$ cat src/rtl/ysyx_23060240_lsu.sv
// ============================================================================
// ysyx_23060240_lsu : multi-cycle load/store unit between EXU and WBU.
// Optional feature macro: LSU_MISALIGN_CHECK_EN. Revision: 1.0
// ============================================================================
`default_nettype none

module ysyx_23060240_lsu #(
  parameter int TIMEOUT = 16,
  parameter int TAG_W   = 5
) (
  input  logic             clk,
  input  logic             rst,
  input  logic             in_valid_i,
  output logic             in_ready_o,
  input  logic             in_rd_en_i,
  input  logic             in_wr_en_i,
  input  logic [2:0]       in_rd_ctrl_i,
  input  logic [1:0]       in_wr_size_i,
  input  logic [31:0]      in_addr_i,
  input  logic [31:0]      in_wdata_i,
  input  logic [TAG_W-1:0] in_tag_i,
  output logic             mem_req_o,
  output logic             mem_we_o,
  output logic [31:0]      mem_addr_o,
  output logic [31:0]      mem_wdata_o,
  output logic [3:0]       mem_wmask_o,
  input  logic             mem_ack_i,
  input  logic [31:0]      mem_rdata_i,
  output logic             out_valid_o,
  input  logic             out_ready_i,
  output logic [31:0]      out_rdata_o,
  output logic [TAG_W-1:0] out_tag_o,
  output logic             out_err_o
);

  localparam int CNT_W = (TIMEOUT > 1) ? $clog2(TIMEOUT) : 1;

  typedef enum logic [1:0] {
    S_IDLE = 2'd0,
    S_REQ  = 2'd1,
    S_RESP = 2'd2
  } state_t;

  state_t           state_q, state_d;
  logic             we_q, we_d;
  logic [2:0]       ctrl_q, ctrl_d;
  logic [1:0]       size_q, size_d;
  logic [31:0]      addr_q, addr_d;
  logic [31:0]      wdata_q, wdata_d;
  logic [TAG_W-1:0] tag_q, tag_d;
  logic [CNT_W-1:0] cnt_q, cnt_d;
  logic [31:0]      rdata_q, rdata_d;
  logic             err_q, err_d;

  logic             w_misalign;
  logic [7:0]       w_byte;
  logic [15:0]      w_half;
  logic [31:0]      w_load;
  logic [3:0]       w_mask;
  logic [31:0]      w_wdata;

`ifdef LSU_MISALIGN_CHECK_EN
  logic w_half_acc;
  logic w_word_acc;
  // A set wr_en makes the op a store, so size comes from wr_size then.
  assign w_half_acc = in_wr_en_i ? (in_wr_size_i == 2'b01)
                                 : (in_rd_ctrl_i == 3'b011 || in_rd_ctrl_i == 3'b100);
  assign w_word_acc = in_wr_en_i ? (in_wr_size_i == 2'b10) : (in_rd_ctrl_i == 3'b101);
  assign w_misalign = (w_half_acc & in_addr_i[0]) | (w_word_acc & (|in_addr_i[1:0]));
`else
  assign w_misalign = 1'b0;
`endif

  assign w_byte = 8'(mem_rdata_i >> {addr_q[1:0], 3'b000});
  assign w_half = addr_q[1] ? mem_rdata_i[31:16] : mem_rdata_i[15:0];

  always_comb begin
    w_load = 32'd0;
    case (ctrl_q)
      3'b001:  w_load = {{24{w_byte[7]}}, w_byte};
      3'b010:  w_load = {24'd0, w_byte};
      3'b011:  w_load = {{16{w_half[15]}}, w_half};
      3'b100:  w_load = {16'd0, w_half};
      3'b101:  w_load = mem_rdata_i;
      default: w_load = 32'd0;
    endcase
  end

  always_comb begin
    w_mask  = 4'b0000;
    w_wdata = wdata_q;
    case (size_q)
      2'b00: begin
        w_mask  = 4'b0001 << addr_q[1:0];
        w_wdata = {4{wdata_q[7:0]}};
      end
      2'b01: begin
        w_mask  = addr_q[1] ? 4'b1100 : 4'b0011;
        w_wdata = {2{wdata_q[15:0]}};
      end
      2'b10:   w_mask = 4'b1111;
      default: w_mask = 4'b0000;
    endcase
  end

  always_comb begin
    state_d = state_q;
    we_d    = we_q;
    ctrl_d  = ctrl_q;
    size_d  = size_q;
    addr_d  = addr_q;
    wdata_d = wdata_q;
    tag_d   = tag_q;
    cnt_d   = cnt_q;
    rdata_d = rdata_q;
    err_d   = err_q;
    case (state_q)
      S_IDLE: begin
        if (in_valid_i) begin
          we_d    = in_wr_en_i;
          ctrl_d  = in_rd_ctrl_i;
          size_d  = in_wr_size_i;
          addr_d  = in_addr_i;
          wdata_d = in_wdata_i;
          tag_d   = in_tag_i;
          cnt_d   = '0;
          rdata_d = 32'd0;
          err_d   = 1'b0;
          if (!in_rd_en_i && !in_wr_en_i) begin
            state_d = S_RESP;
          end else if (w_misalign) begin
            state_d = S_RESP;
            err_d   = 1'b1;
          end else begin
            state_d = S_REQ;
          end
        end
      end
      S_REQ: begin
        cnt_d = cnt_q + CNT_W'(1);
        // Ack has priority over a timeout expiring in the same cycle.
        if (mem_ack_i) begin
          rdata_d = we_q ? 32'd0 : w_load;
          state_d = S_RESP;
        end else if (TIMEOUT != 0 && cnt_q == CNT_W'(TIMEOUT - 1)) begin
          rdata_d = 32'd0;
          err_d   = 1'b1;
          state_d = S_RESP;
        end
      end
      S_RESP: begin
        if (out_ready_i) begin
          state_d = S_IDLE;
        end
      end
      default: state_d = S_IDLE;
    endcase
  end

  always_ff @(posedge clk) begin
    if (rst) begin
      state_q <= S_IDLE;
      we_q    <= 1'b0;
      ctrl_q  <= 3'd0;
      size_q  <= 2'd0;
      addr_q  <= 32'd0;
      wdata_q <= 32'd0;
      tag_q   <= '0;
      cnt_q   <= '0;
      rdata_q <= 32'd0;
      err_q   <= 1'b0;
    end else begin
      state_q <= state_d;
      we_q    <= we_d;
      ctrl_q  <= ctrl_d;
      size_q  <= size_d;
      addr_q  <= addr_d;
      wdata_q <= wdata_d;
      tag_q   <= tag_d;
      cnt_q   <= cnt_d;
      rdata_q <= rdata_d;
      err_q   <= err_d;
    end
  end

  assign in_ready_o  = (state_q == S_IDLE);
  assign mem_req_o   = (state_q == S_REQ);
  assign mem_we_o    = (state_q == S_REQ) & we_q;
  assign mem_addr_o  = {addr_q[31:2], 2'b00};
  assign mem_wdata_o = w_wdata;
  assign mem_wmask_o = ((state_q == S_REQ) && we_q) ? w_mask : 4'b0000;
  assign out_valid_o = (state_q == S_RESP);
  assign out_rdata_o = rdata_q;
  assign out_tag_o   = tag_q;
  assign out_err_o   = err_q;

endmodule

`default_nettype wire

$ cat config.mk
export PLATFORM = asap7
export DESIGN_NAME = ysyx_23060240_lsu
export DESIGN_NICKNAME = d
export VERILOG_FILES = /design/src/rtl/ysyx_23060240_lsu.sv
export SDC_FILE = /design/constraint.sdc
export NUM_CORES = 1
export LEC_CHECK = 0
export BUFFER_PORTS_ARGS = -buffer_cell BUFx2_ASAP7_75t_R
export CAP_MARGIN = 20
export CORE_MARGIN = 2.5
export CORE_UTILIZATION = 48
export CORNER = TC
export DETAILED_ROUTE_END_ITERATION = 6
export PLACE_DENSITY = 0.79
export SYNTH_ARGS = -nofsm -noshare
export SYNTH_HDL_FRONTEND = slang
export SYNTH_SLANG_ARGS = --single-unit
$ cat constraint.sdc
# times in ps, capacitances in fF
create_clock -name clk -period 250 [get_ports clk]
set_clock_uncertainty 5 [all_clocks]
set_input_delay 50 -clock clk [delete_from_list [all_inputs] [get_ports clk]]
set_output_delay 50 -clock clk [all_outputs]
set_load 0.5 [all_outputs]
# == Word level (Yosys, flattened, before mapping) ==
# Cells that the tools add are included.
# totals
register_bits,114
input_bits,113
out_inout_bits,110
elab_cells,64
# classes
add_sub_neg,1
eq_ne,15
shift,2
mux,23
n_bitwise,1
n_reduce_logical,12
# op_table
cell,count
$pmux 32 s5,1
$mux 32,4
$pmux 32 s2,2
$shr 32x5->8,1
$mux 16,1
$mux 4,3
$pmux 4 s3,1
$mux 2,5
$pmux 4 s2,1
$eq 3x2->1 const B,2
$eq 3x3->1 const B,2
$pmux 2 s3,1
$reduce_and 3->1,2
$add 4x1->4 const B,1
$eq 2x1->1 const B,2
$eq 2x2->1 const B,2
$eq 4x4->1 const B,1
$logic_not 2->1,2
$ne 2x1->1 const B,2
$ne 2x2->1 const B,2
$reduce_and 2->1,2
$reduce_and 4->1,1
$shl 1x2->4 const A,1
$eq 3x1->1 const B,1
other kinds (7),11

# == Longest topological paths before layout ==
# Gate-level depths: netlist of run 1.
# logic_depth
ltp_word,5
depth_mapped,8
mapped_depth_nobuf,6

# == Worst setup path after synthesis of run 1 ==
# No wires, ideal clock.
# synth_timing
kind,register to register
startpoint,register state_q[0]
endpoint,register rdata_q[10] (netlist: out_rdata_o[10])
setup_ps,20.4
arrival_ps,243.6
t_required_ps,224.6
path_slack_ps,-19.0
path_stages_with_launch,8
path_buffers,2
period_less_slack_ps,269.0
path_cell_list,DFFHQNx1 INVx2 NAND2x1 OR4x1 BUFx2 NOR2x1 BUFx3 AO32x1
# synth_between
elab_chain_len,3
elab_cells_between_ends,7
cone_classes,3 x eq/ne; 1 x mux; 3 x reduce/logical
# synth_rtl
item,line_no,source
from (decl),44,"state_t state_q, state_d;"
from (signal assigned),173,state_q <= state_d;
$eq 2x1->1 or $logic_not 2->1 (tied branches),117,case (state_q)
"$ne 3x1->1 (no source line), or another cell as far along",--,
$reduce_and 3->1 (no source line),--,
to (signal assigned),181,rdata_q <= rdata_d;
to (decl),52,"logic [31:0] rdata_q, rdata_d;"
# Parallel ways exist; a longest one is shown, timed or not.
# A chain may end at the register's enable or synchronous reset.

# == Worst setup path after layout of run 1 ==
# layout_timing
startpoint,register size_q[0]
endpoint,output mem_wdata_o[25]
# layout_between
elab_chain_len,2
elab_cells_between_ends,3
cone_classes,1 x eq/ne; 1 x mux; 1 x reduce/logical
# layout_rtl
item,line_no,source
from (decl),47,"logic [1:0] size_q, size_d;"
from (signal assigned),176,size_q <= size_d;
$eq 2x1->1 or $logic_not 2->1 (tied branches),92,case (size_q)
$pmux 32 s2 *,92,
to (decl),25,"output logic [31:0] mem_wdata_o,"
# Every way passes the cells marked *; elsewhere a longest branch is shown, timed or not.

==> key figures, run 1 <==
Floorplanning
  – Die Area: 347 µm²
  – Core box area: 179 µm²
  – Starting density of the core: 0.498
  – Die height: 18.6 µm
  – Std-Cell Rows: 49
  – Io pins: 223
  – Horiz. Die Dim: 18.6 µm

Setup path
  – Maximum fanout along the worst path: 16
  – Crit path DAT: 258 ps
  – Worst setup path category: flop to output pin
  – Worst Setup Start Kind: flop
  – Worst path cell trace: BUFx6f > NAND2x1 > OA21x2 > AO21x1 > BUFx3
  – Crit path launch: size_q[0]
  – CP peak stage delay: 62 ps
  – WP data required: 195 ps
  – Buf/Inv on CP: 2
  – Worst setup EP type: output pin
  – Slowest-stage cell, CP: DFFHQNx1
  – RR Startpoint: state_q[1]
  – CP delay by family, top: flip-flops

Logic synthesis
  – Synthesized area per cell: 0.120 µm²
  – Sequential area share after synthesis: 0.372
  – Synth unique cells: 32
  – Dominant cell type by area after synthesis: DFFHQNx1
  – Yosys top cell area share: 0.372
  – Ys Warns: 1
  – Synthesis-stage register bit count: 114
  – Cell count after synthesis: 744
  – Largest cells by area after synthesis: DFFHQNx1, OA211x2, BUFx2
  – Mapped Area: 89.3 µm²

Route
  – DRT antenna net count: 0
  – DR pass1 iterations: 4
  – Post-Route WL: 2.94 mm
  – DR WL M4: 472 µm
  – DRC viols: 0
  – Detailed Route Iter0 Violations: 245
  – Detailed-route via count: 8266
  – WL M2: 901 µm
  – Via density: 7.09
  – Avg WL per Cell: 2.52 µm
  – DR WL M3: 1.34 mm

Global route
  – First-pass GRT wire length: 4.20 mm
  – Largest net degree at the start of global routing: 45
  – Aggregate global-route resource usage: 0.0964
  – GRT overflow: 0
  – Number of global-route vias before repair: 7603

STA
  – RSZ-0062 raised after global routing: true
  – Max_slew headroom: 0.737
  – Count of final setup violators: 140
  – Count of final hold-check violations: 0
  – Setup slack after layout: -63.2 ps
  – Worst-margin pin slew: 84.1 ps
  – Final Max Tran Viols: 0
  – Final worst-path cycle share: 1.25
  – Hold slack: 4.07 ps
  – Fin crit period: 313 ps
  – Max Fclk: 3190 MHz

Final layout
  – Final nets: 1168
  – N_diodes: 0
  – Multi-input combinational cell area: 45.1 µm²
  – Util after Layout: 0.713
  – FF+latch area: 33.3 µm²
  – Most common cell after layout, fill and taps aside: BUFx2
  – Most frequent cells in the layout: BUFx2, DFFHQNx1, INVx1
  – Fillers: 760
  – Ratio of cells with drive above 1 in the final layout: 0.641
  – Area added between synthesis and finish: 43.2%

Hold path
  – Hold_sp: mem_rdata_i[0]
  – Hold Crit Class: input port to flop

Clocking
  – Clk pin slew, worst setup/hold paths: 14 ps
  – Max Root-Sink Buffers: 2
  – TritonCTS clock tree: built
  – Root Driver: BUFx4
  – Num Clock Sinks: 114
  – Worst-skew pair later-pin latency: 83 ps
  – CTS Buf Count: 17
  – H-tree depth reported by CTS: 4

Power and ir drop
  – Pwr dens: 16600 mW/mm²
  – LEAKAGE: 128 nW
  – Worst VDD drop: 6000 µV
  – Total power: 2.12 mW

Status
  – Status: complete, but fails checks
  – Failing checks: setup timing

Place
  – GPL Wtd Cong: 0.581
  – Detailed Place HPWL: 1.95 mm
  – PortBufs: 220

Job
  – Max cap viols: 0
per-stage QoR:
| stage | cells | setup WS [ps] | setup TNS, ps | area, µm² |
|---|---|---|---|---|
| after detailed placement | 1012 | -5.30 | -100 | 106 |
| final | 1166 | -63.2 | -3628 | 128 |
| after global placement | 1012 | -1.76 | -25.9 | 106 |
| after floorplan | 745 | 0.309 | 0 | 89.8 |
| after CTS | 1154 | -63.0 | -3037 | 125 |
| after global routing | 1166 | -73.2 | -4616 | 128 |
state kept, by name, summed over array words and instances (netlist names):
name / flops
addr_q: 32
out_rdata_o: 32
wdata_q: 32
out_tag_o: 5
cnt_q: 4
ctrl_q: 3
size_q: 2
state_q: 2
out_err_o: 1
we_q: 1
layout make-up:
class | instances | share of cell area
Clock buffer | 28 | 0.0499
Clock inverter | 4 | 0.00319
Inverter | 111 | 0.0405
Multi-Input combinational cell | 423 | 0.353
Sequential cell | 114 | 0.260
Tap cell | 98 | 0.0223
Tie cell | 2 | 0.000684
Timing Repair Buffer | 385 | 0.270
Timing Repair inverter | 1 | 0.000912
report_power, final:
group	switching, mW	internal (mW)	total, mW
clock network	0.253	0.547	0.799
registers	0.0304	0.612	0.643
logic	0.278	0.397	0.675
total	0.561	1.56	2.12
cells in the mapped netlist (all sizes together):
library cell / n
AND2: 21
AND3: 9
AND4: 1
AO21: 47
AO211: 1
AO221: 8
AO31: 1
AO32: 23
AO33: 2
AOI21: 5
AOI211: 17
BUF: 96
DFFHQN: 114
INV: 111
NAND2: 58
NOR2: 16
OA21: 58
OA211: 79
OAI21: 3
OR2: 63
OR3: 5
OR4: 4
TIELO: 1
XOR2: 1
cells by family (layout without fill, tap and decap cells):
logic type / Yosys count / after routing / synth area share
xor gates and xnor gates: 1 / 1 / 0.00180
and+or+nand+nor: 177 / 178 / 0.176
other: 1 / 2 / 0.000490
buffers and inverters: 207 / 529 / 0.138
AOI/OAI and AO/OA: 244 / 244 / 0.311
DFF: 114 / 114 / 0.372
path summary, 6_finish.rpt:
path / end / slack [ps] / depth (start not counted)
hold reg to reg: out_rdata_o[14] / 62 / 2
hold / removal: out_rdata_o[0] / 4 / 3
setup reg to reg: out_rdata_o[29] / -33 / 8
setup / recovery: mem_wdata_o[25] / -63 / 5
timing repair:
action,CTS,global route
endpoints found under the hold margin,76,1
hold buffers,76,1
setup endpoints to repair,93,149
pin swaps,31,25
gates resized for setup,104,47
setup buffers,21,9
gates cloned,15,5
worst register-to-register path, stage by stage, from the launching register on:
cell      delay (ps)
DFFHQNx2          64
BUFx6f            23
BUFx6f            17
BUFx6f            16
AND4x2            38
NOR2x2            26
BUFx6f            33
OA21x2            26
AOI211x1          16
routing by layer:
layer,vias up,GRT usage,part of all wire
M7,-,0,0
M6,0,0,0
M5,0,0.0476,0.077
M4,161,0.0608,0.16
M3,728,0.186,0.46
M2,4287,0.180,0.31
M1,3090,-,-
No activity file was read; power rests on OpenSTA's default activity.
==> run 2, diff against run 1 <==
Settings changed: CAP_MARGIN 20 to 10, CORE_UTILIZATION 48 to 50.
Clock period 250 ps to 340 ps, I/O delays scaled along.
==> key figures, run 2 (synthesis gave the netlist of run 1 again) <==
STA
  – Fin crit period: 337 ps
  – Count of final setup violators: 0 (-100%)
  – Worst-margin pin slew: 202 ps (+118 ps)
  – Max_slew headroom: 0.368 (-0.369)
  – Final Max Tran Viols: 0 (unchanged)
  – RSZ-0062 raised after global routing: true
  – Final worst-path cycle share: 0.991
  – Count of final hold-check violations: 0 (unchanged)
  – Hold slack: 11.2 ps (+7.16 ps)
  – Max Fclk: 2970 MHz

Final layout
  – Final nets: 1031 (-12%)
  – N_diodes: 0 (unchanged)
  – Post-route non-filler standard cell count: 1027 (-12%)
  – Area added between synthesis and finish: 25.1%
  – Post-route cell area: 112 µm² (-13%)
  – Ratio of cells with drive above 1 in the final layout: 0.563 (-0.0786)
  – Most frequent cells in the layout: BUFx2, DFFHQNx1, INVx1
  – Most common cell after layout, fill and taps aside: BUFx2

Hold path
  – Hold Crit Class: input port to flop
  – Hold Path Sink: wdata_q[0]
  – Hold depth: 2 (-1)
  – Hold_sp: in_wdata_i[0]

Clocking
  – Clk pin slew, worst setup/hold paths: 15 ps (about the same)
  – Worst-skew pair later-pin latency: 83 ps (about the same)
  – Root Driver: BUFx4
  – TritonCTS clock tree: built
  – Hold Buf Count CTS: 0 (-100%)
  – H-tree depth reported by CTS: 4 (unchanged)
  – Max Root-Sink Buffers: 2 (unchanged)
  – CTS Buf Count: 17 (unchanged)
  – Num Clock Sinks: 114 (unchanged)

Setup path
  – Slowest-stage cell, CP: DFFHQNx2
  – Maximum fanout along the worst path: 8 (-8)
  – Worst Setup Start Kind: flop
  – WP data required: 267 ps (+72 ps)
  – Worst R2R End: wdata_q[10]
  – Reg2Reg Setup Slack: 33 ps (+65 ps)
  – Crit path DAT: 264 ps (+6 ps)
  – RR Startpoint: state_q[0]
  – Worst setup path category: flop to output pin
  – Worst Reg-to-Reg Cells: 6 (-2)
  – Worst path cell trace: BUFx16f > BUFx3 > NAND2x1 > OA21x2 > BUFx2
  – CP peak stage delay: 78 ps (+16 ps)
  – Worst setup EP type: output pin

Floorplanning
  – Die Area: 337 µm² (-2.9%)
  – Starting density of the core: 0.519 (+0.0207)
  – Io pins: 223 (unchanged)
  – Std-Cell Rows: 48 (-2.0%)
  – Core box area: 172 µm² (-4.0%)
  – Die height: 18.4 µm (-1.5%)
  – Horiz. Die Dim: 18.4 µm (-1.5%)

Route
  – Detailed-route via count: 7186 (-13%)
  – DR pass1 iterations: 4 (unchanged)
  – DRC viols: 0 (unchanged)
  – Post-Route WL: 2.49 mm (-15%)
  – Via density: 7.00 (-1.3%)
  – Detailed Route Iter0 Violations: 139 (-43%)
  – Avg WL per Cell: 2.43 µm (-3.8%)
  – DRT antenna net count: 0 (unchanged)

Power and ir drop
  – Internal power: 1.08 mW (-31%)
  – Clock Power Share: 0.413 (+0.035)
  – Total power: 1.45 mW (-32%)
  – Reg power frac: 0.327 (+0.023)
  – LEAKAGE: 105 nW (-18%)
  – Part of the power in combinational logic: 0.260 (-0.059)
  – Worst VDD drop: 5010 µV (-16%)
  – Pwr dens: 13000 mW/mm² (-22%)
  – Sw frac: 0.255 (-0.00970)
  – Net Switching: 0.370 mW (-34%)

Place
  – PortBufs: 220 (unchanged)
  – Placed Area: 102 µm² (-3.6%)
  – Dpl cells: 979 (-3.3%)
  – GPL Wtd Cong: 0.615 (+5.8%)
  – Detailed Place HPWL: 1.88 mm (-3.7%)

Global route
  – Largest net degree at the start of global routing: 89 (+98%)
  – Aggregate global-route resource usage: 0.0858 (-0.0106)
  – Number of global-route vias before repair: 6567 (-14%)
  – First-pass GRT wire length: 3.64 mm (-13%)
  – GRT overflow: 0 (unchanged)

Status
  – Status: completed

Job
  – Max cap viols: 0 (unchanged)
[run 2: layer usage]
layer	vias up	global-route usage	wire [µm]
M7	-	0	0
M6	0	0	0
M5	0	0.0624	291
M4	182	0.0765	438
M3	552	0.142	1000
M2	3637	0.150	760
M1	2815	-	-
[run 2: area by class of cell]
cell class,instances,area [µm²]
clock buffer,26,6.52
clock inverter,6,0.437
fill,941,60.4
inverter,111,4.90
multi-input combinational,422,44.1
sequential,114,33.3
tap,96,2.80
tie,2,0.0875
timing repair buffer,250,19.6
[run 2: worst max-delay path: cells and delay by family (launching register included)]
family / cells / cell delay [ps]
DFF: 1 / 78
and+or+nand+nor: 1 / 9
buffers and inverters: 3 / 71
AOI/OAI and AO/OA: 1 / 23
[run 2: stage by stage]
step                      setup TNS, ps  utilization  worst slack [ps]
final                                 0        0.649              2.95
after CTS                         -16.7        0.637             -4.67
after global routing               -116        0.649             -9.59
after global placement                0        0.593              48.8
after detailed placement              0        0.593              47.1
after floorplan                       0            -              71.0
[run 2: timing repair]
| item | in CTS | in global routing |
|---|---|---|
| pin swaps | 2 | 8 |
| cloned | 0 | 3 |
| setup buffers | 2 | 12 |
| gates resized for setup | 17 | 15 |
| setup endpoints to repair | 30 | 20 |
[run 2: how the worst max path moves through the flow]
stage	from	end	slack, ps
final	size_q[1]	mem_wdata_o[22]	3
after CTS	state_q[0]	mem_wmask_o[2]	-5
after global routing	size_q[1]	mem_wdata_o[22]	-10
after global placement	state_q[0]	mem_wmask_o[0]	49
after detailed placement	state_q[0]	mem_wmask_o[2]	47
after floorplan	state_q[0]	out_rdata_o[10]	71
[run 2: power groups by stage]
| stage | combinational, mW | clock, mW | sequential [mW] |
|---|---|---|---|
| floorplan | 0.285 | 0 | 0.479 |
| CTS | 0.359 | 0.601 | 0.473 |
| detailed placement | 0.353 | 0 | 0.484 |
| global placement | 0.352 | 0 | 0.484 |
| global route | 0.396 | 0.615 | 0.475 |
| finish | 0.377 | 0.597 | 0.474 |
==> run 3, diff against run 2 <==
Settings changed: PLACE_DENSITY 0.79 to 0.8.
==> key figures, run 3 (synthesis gave the netlist of run 1 again) <==
Status
  – Status: completed

Setup path
  – Buf/Inv on CP: 2 (-1)
  – CP delay by family, top: flip-flops
  – CP peak stage delay: 73 ps (-5 ps)
  – Worst setup path category: flop to output pin
  – WP data required: 267 ps (about the same)
  – Worst setup EP type: output pin
  – Worst Setup Start Kind: flop
  – Crit path DAT: 264 ps (about the same)
  – Maximum fanout along the worst path: 8 (unchanged)
  – Worst path cell trace: BUFx6f > NAND2x1 > OA21x2 > AO21x1 > BUFx2
  – Slowest-stage cell, CP: DFFHQNx2

Power and ir drop
  – LEAKAGE: 100 nW (-4.3%)
  – Total power: 1.31 mW (-9.3%)
  – Worst VDD drop: 3810 µV (-24%)
  – Pwr dens: 12000 mW/mm² (-7.1%)

STA
  – Hold slack: 12.5 ps (+1.23 ps)
  – Worst-margin pin slew: 124 ps (-77.8 ps)
  – Count of final hold-check violations: 0 (unchanged)
  – RSZ-0062 raised after global routing: true
  – Max_slew headroom: 0.612 (+0.243)
  – Max Fclk: 2960 MHz (about the same)
  – Final worst-path cycle share: 0.992 (about the same)
  – Fin crit period: 337 ps (+0.261 ps)
  – Setup slack after layout: 2.69 ps (-0.261 ps)
  – Count of final setup violators: 0 (unchanged)
  – Final Max Tran Viols: 0 (unchanged)

Place
  – Pre-CTS WS: 22.6 ps (-24.5 ps)
  – PortBufs: 220 (unchanged)
  – Detailed Place HPWL: 1.90 mm (+1.0%)
  – GPL Wtd Cong: 0.577 (-6.2%)

Floorplanning
  – Std-Cell Rows: 48 (unchanged)
  – Starting density of the core: 0.519 (unchanged)
  – Io pins: 223 (unchanged)
  – Core box area: 172 µm² (unchanged)
  – Die height: 18.4 µm (unchanged)
  – Horiz. Die Dim: 18.4 µm (unchanged)
  – Die Area: 337 µm² (unchanged)

Global route
  – GRT overflow: 0 (unchanged)
  – Aggregate global-route resource usage: 0.0850 (-0.000735)
  – Largest net degree at the start of global routing: 46 (-48%)
  – First-pass GRT wire length: 3.62 mm (-0.50%)
  – Number of global-route vias before repair: 6641 (+1.1%)

Clocking
  – TritonCTS clock tree: built
  – Root Driver: BUFx4
  – Num Clock Sinks: 114 (unchanged)
  – H-tree depth reported by CTS: 4 (unchanged)
  – Max Root-Sink Buffers: 2 (unchanged)
  – Worst-skew pair later-pin latency: 82 ps (about the same)
  – Clk pin slew, worst setup/hold paths: 14 ps (about the same)
  – CTS Buf Count: 17 (unchanged)

Final layout
  – Ratio of cells with drive above 1 in the final layout: 0.555 (-0.00764)
  – Multi-input combinational cell area: 43.8 µm² (-0.66%)
  – Final nets: 1025 (-0.58%)
  – Most frequent cells in the layout: BUFx2, DFFHQNx1, INVx1
  – Area added between synthesis and finish: 22.1%
  – Fillers: 932 (-0.96%)
  – Most common cell after layout, fill and taps aside: BUFx2
  – FF+latch area: 33.3 µm² (about the same)
  – N_diodes: 0 (unchanged)

Route
  – Post-Route WL: 2.45 mm (-1.8%)
  – Detailed Route Iter0 Violations: 197 (+42%)
  – DRC viols: 0 (unchanged)
  – DRT antenna net count: 0 (unchanged)
  – Avg WL per Cell: 2.40 µm (-1.1%)
  – Via density: 6.94 (-0.84%)
  – Detailed-route via count: 7077 (-1.5%)
  – DR pass1 iterations: 4 (unchanged)

Hold path
  – Hold Crit Class: input port to flop

Job
  – Max cap viols: 0 (unchanged)
[run 3: changes by cell type in the layout (fill, tap and decap cells not counted), moves of 2 or more]
cell     delta
BUFx3      -11
NAND2x1     +5
BUFx2       +9
NAND2x2     -5
BUFx24      -5
BUFx8       -2
BUFx10      +3
[run 3: final timing paths]
| path | startpoint | endpoint | slack, ps | cells past startpoint |
|---|---|---|---|---|
| setup reg to reg | state_q[1] | out_rdata_o[7] | 18 | 6 |
| setup / recovery | size_q[0] | mem_wdata_o[30] | 3 | 5 |
| hold / removal | in_wdata_i[23] | wdata_q[23] | 12 | 2 |
| hold reg to reg | out_rdata_o[3] | out_rdata_o[3] | 62 | 2 |
[run 3: through the flow]
stage | cell area (µm²) | setup TNS [ps] | util | std cells
5_1_grt | 109 | -93.8 | 0.633 | 1020
4_1_cts | 109 | 0 | 0.630 | 1017
3_5_place_dp | 102 | 0 | 0.595 | 981
6_report | 109 | 0 | 0.633 | 1020
2_1_floorplan | 89.3 | 0 | - | 745
3_3_place_gp | 102 | 0 | 0.595 | 981
[run 3: final cells by class]
class                   instances  area share
tie cells                       2    0.000802
repair buffers                244       0.172
clock inverters                 6     0.00401
multi-input cells             422       0.402
well taps                      96      0.0257
flip-flops and latches        114       0.305
inverters                     111      0.0449
clock buffers                  25      0.0456
[run 3: per-layer routing]
layer / GRT usage / vias up / wire, µm
M1: - / 2802 / -
M2: 0.153 / 3589 / 784
M3: 0.142 / 527 / 998
M4: 0.0676 / 157 / 387
M5: 0.0633 / 2 / 279
M6: 0 / 0 / 0
M7: 0 / - / 0
[run 3: what timing repair did]
item,in CTS,in global routing
gates cloned,0,1
setup endpoints to repair,29,27
hold buffers,0,0
setup buffers,5,3
pin swaps,0,1
gates resized for setup,6,10
[run 3: where the power goes]
part	internal (mW)	switching, mW	total [mW]	leakage (nW)
Combinational	0.201	0.162	0.363	66.6
Sequential	0.451	0.0232	0.474	25.7
Clock	0.307	0.168	0.475	7.88
Total	0.960	0.353	1.31	100
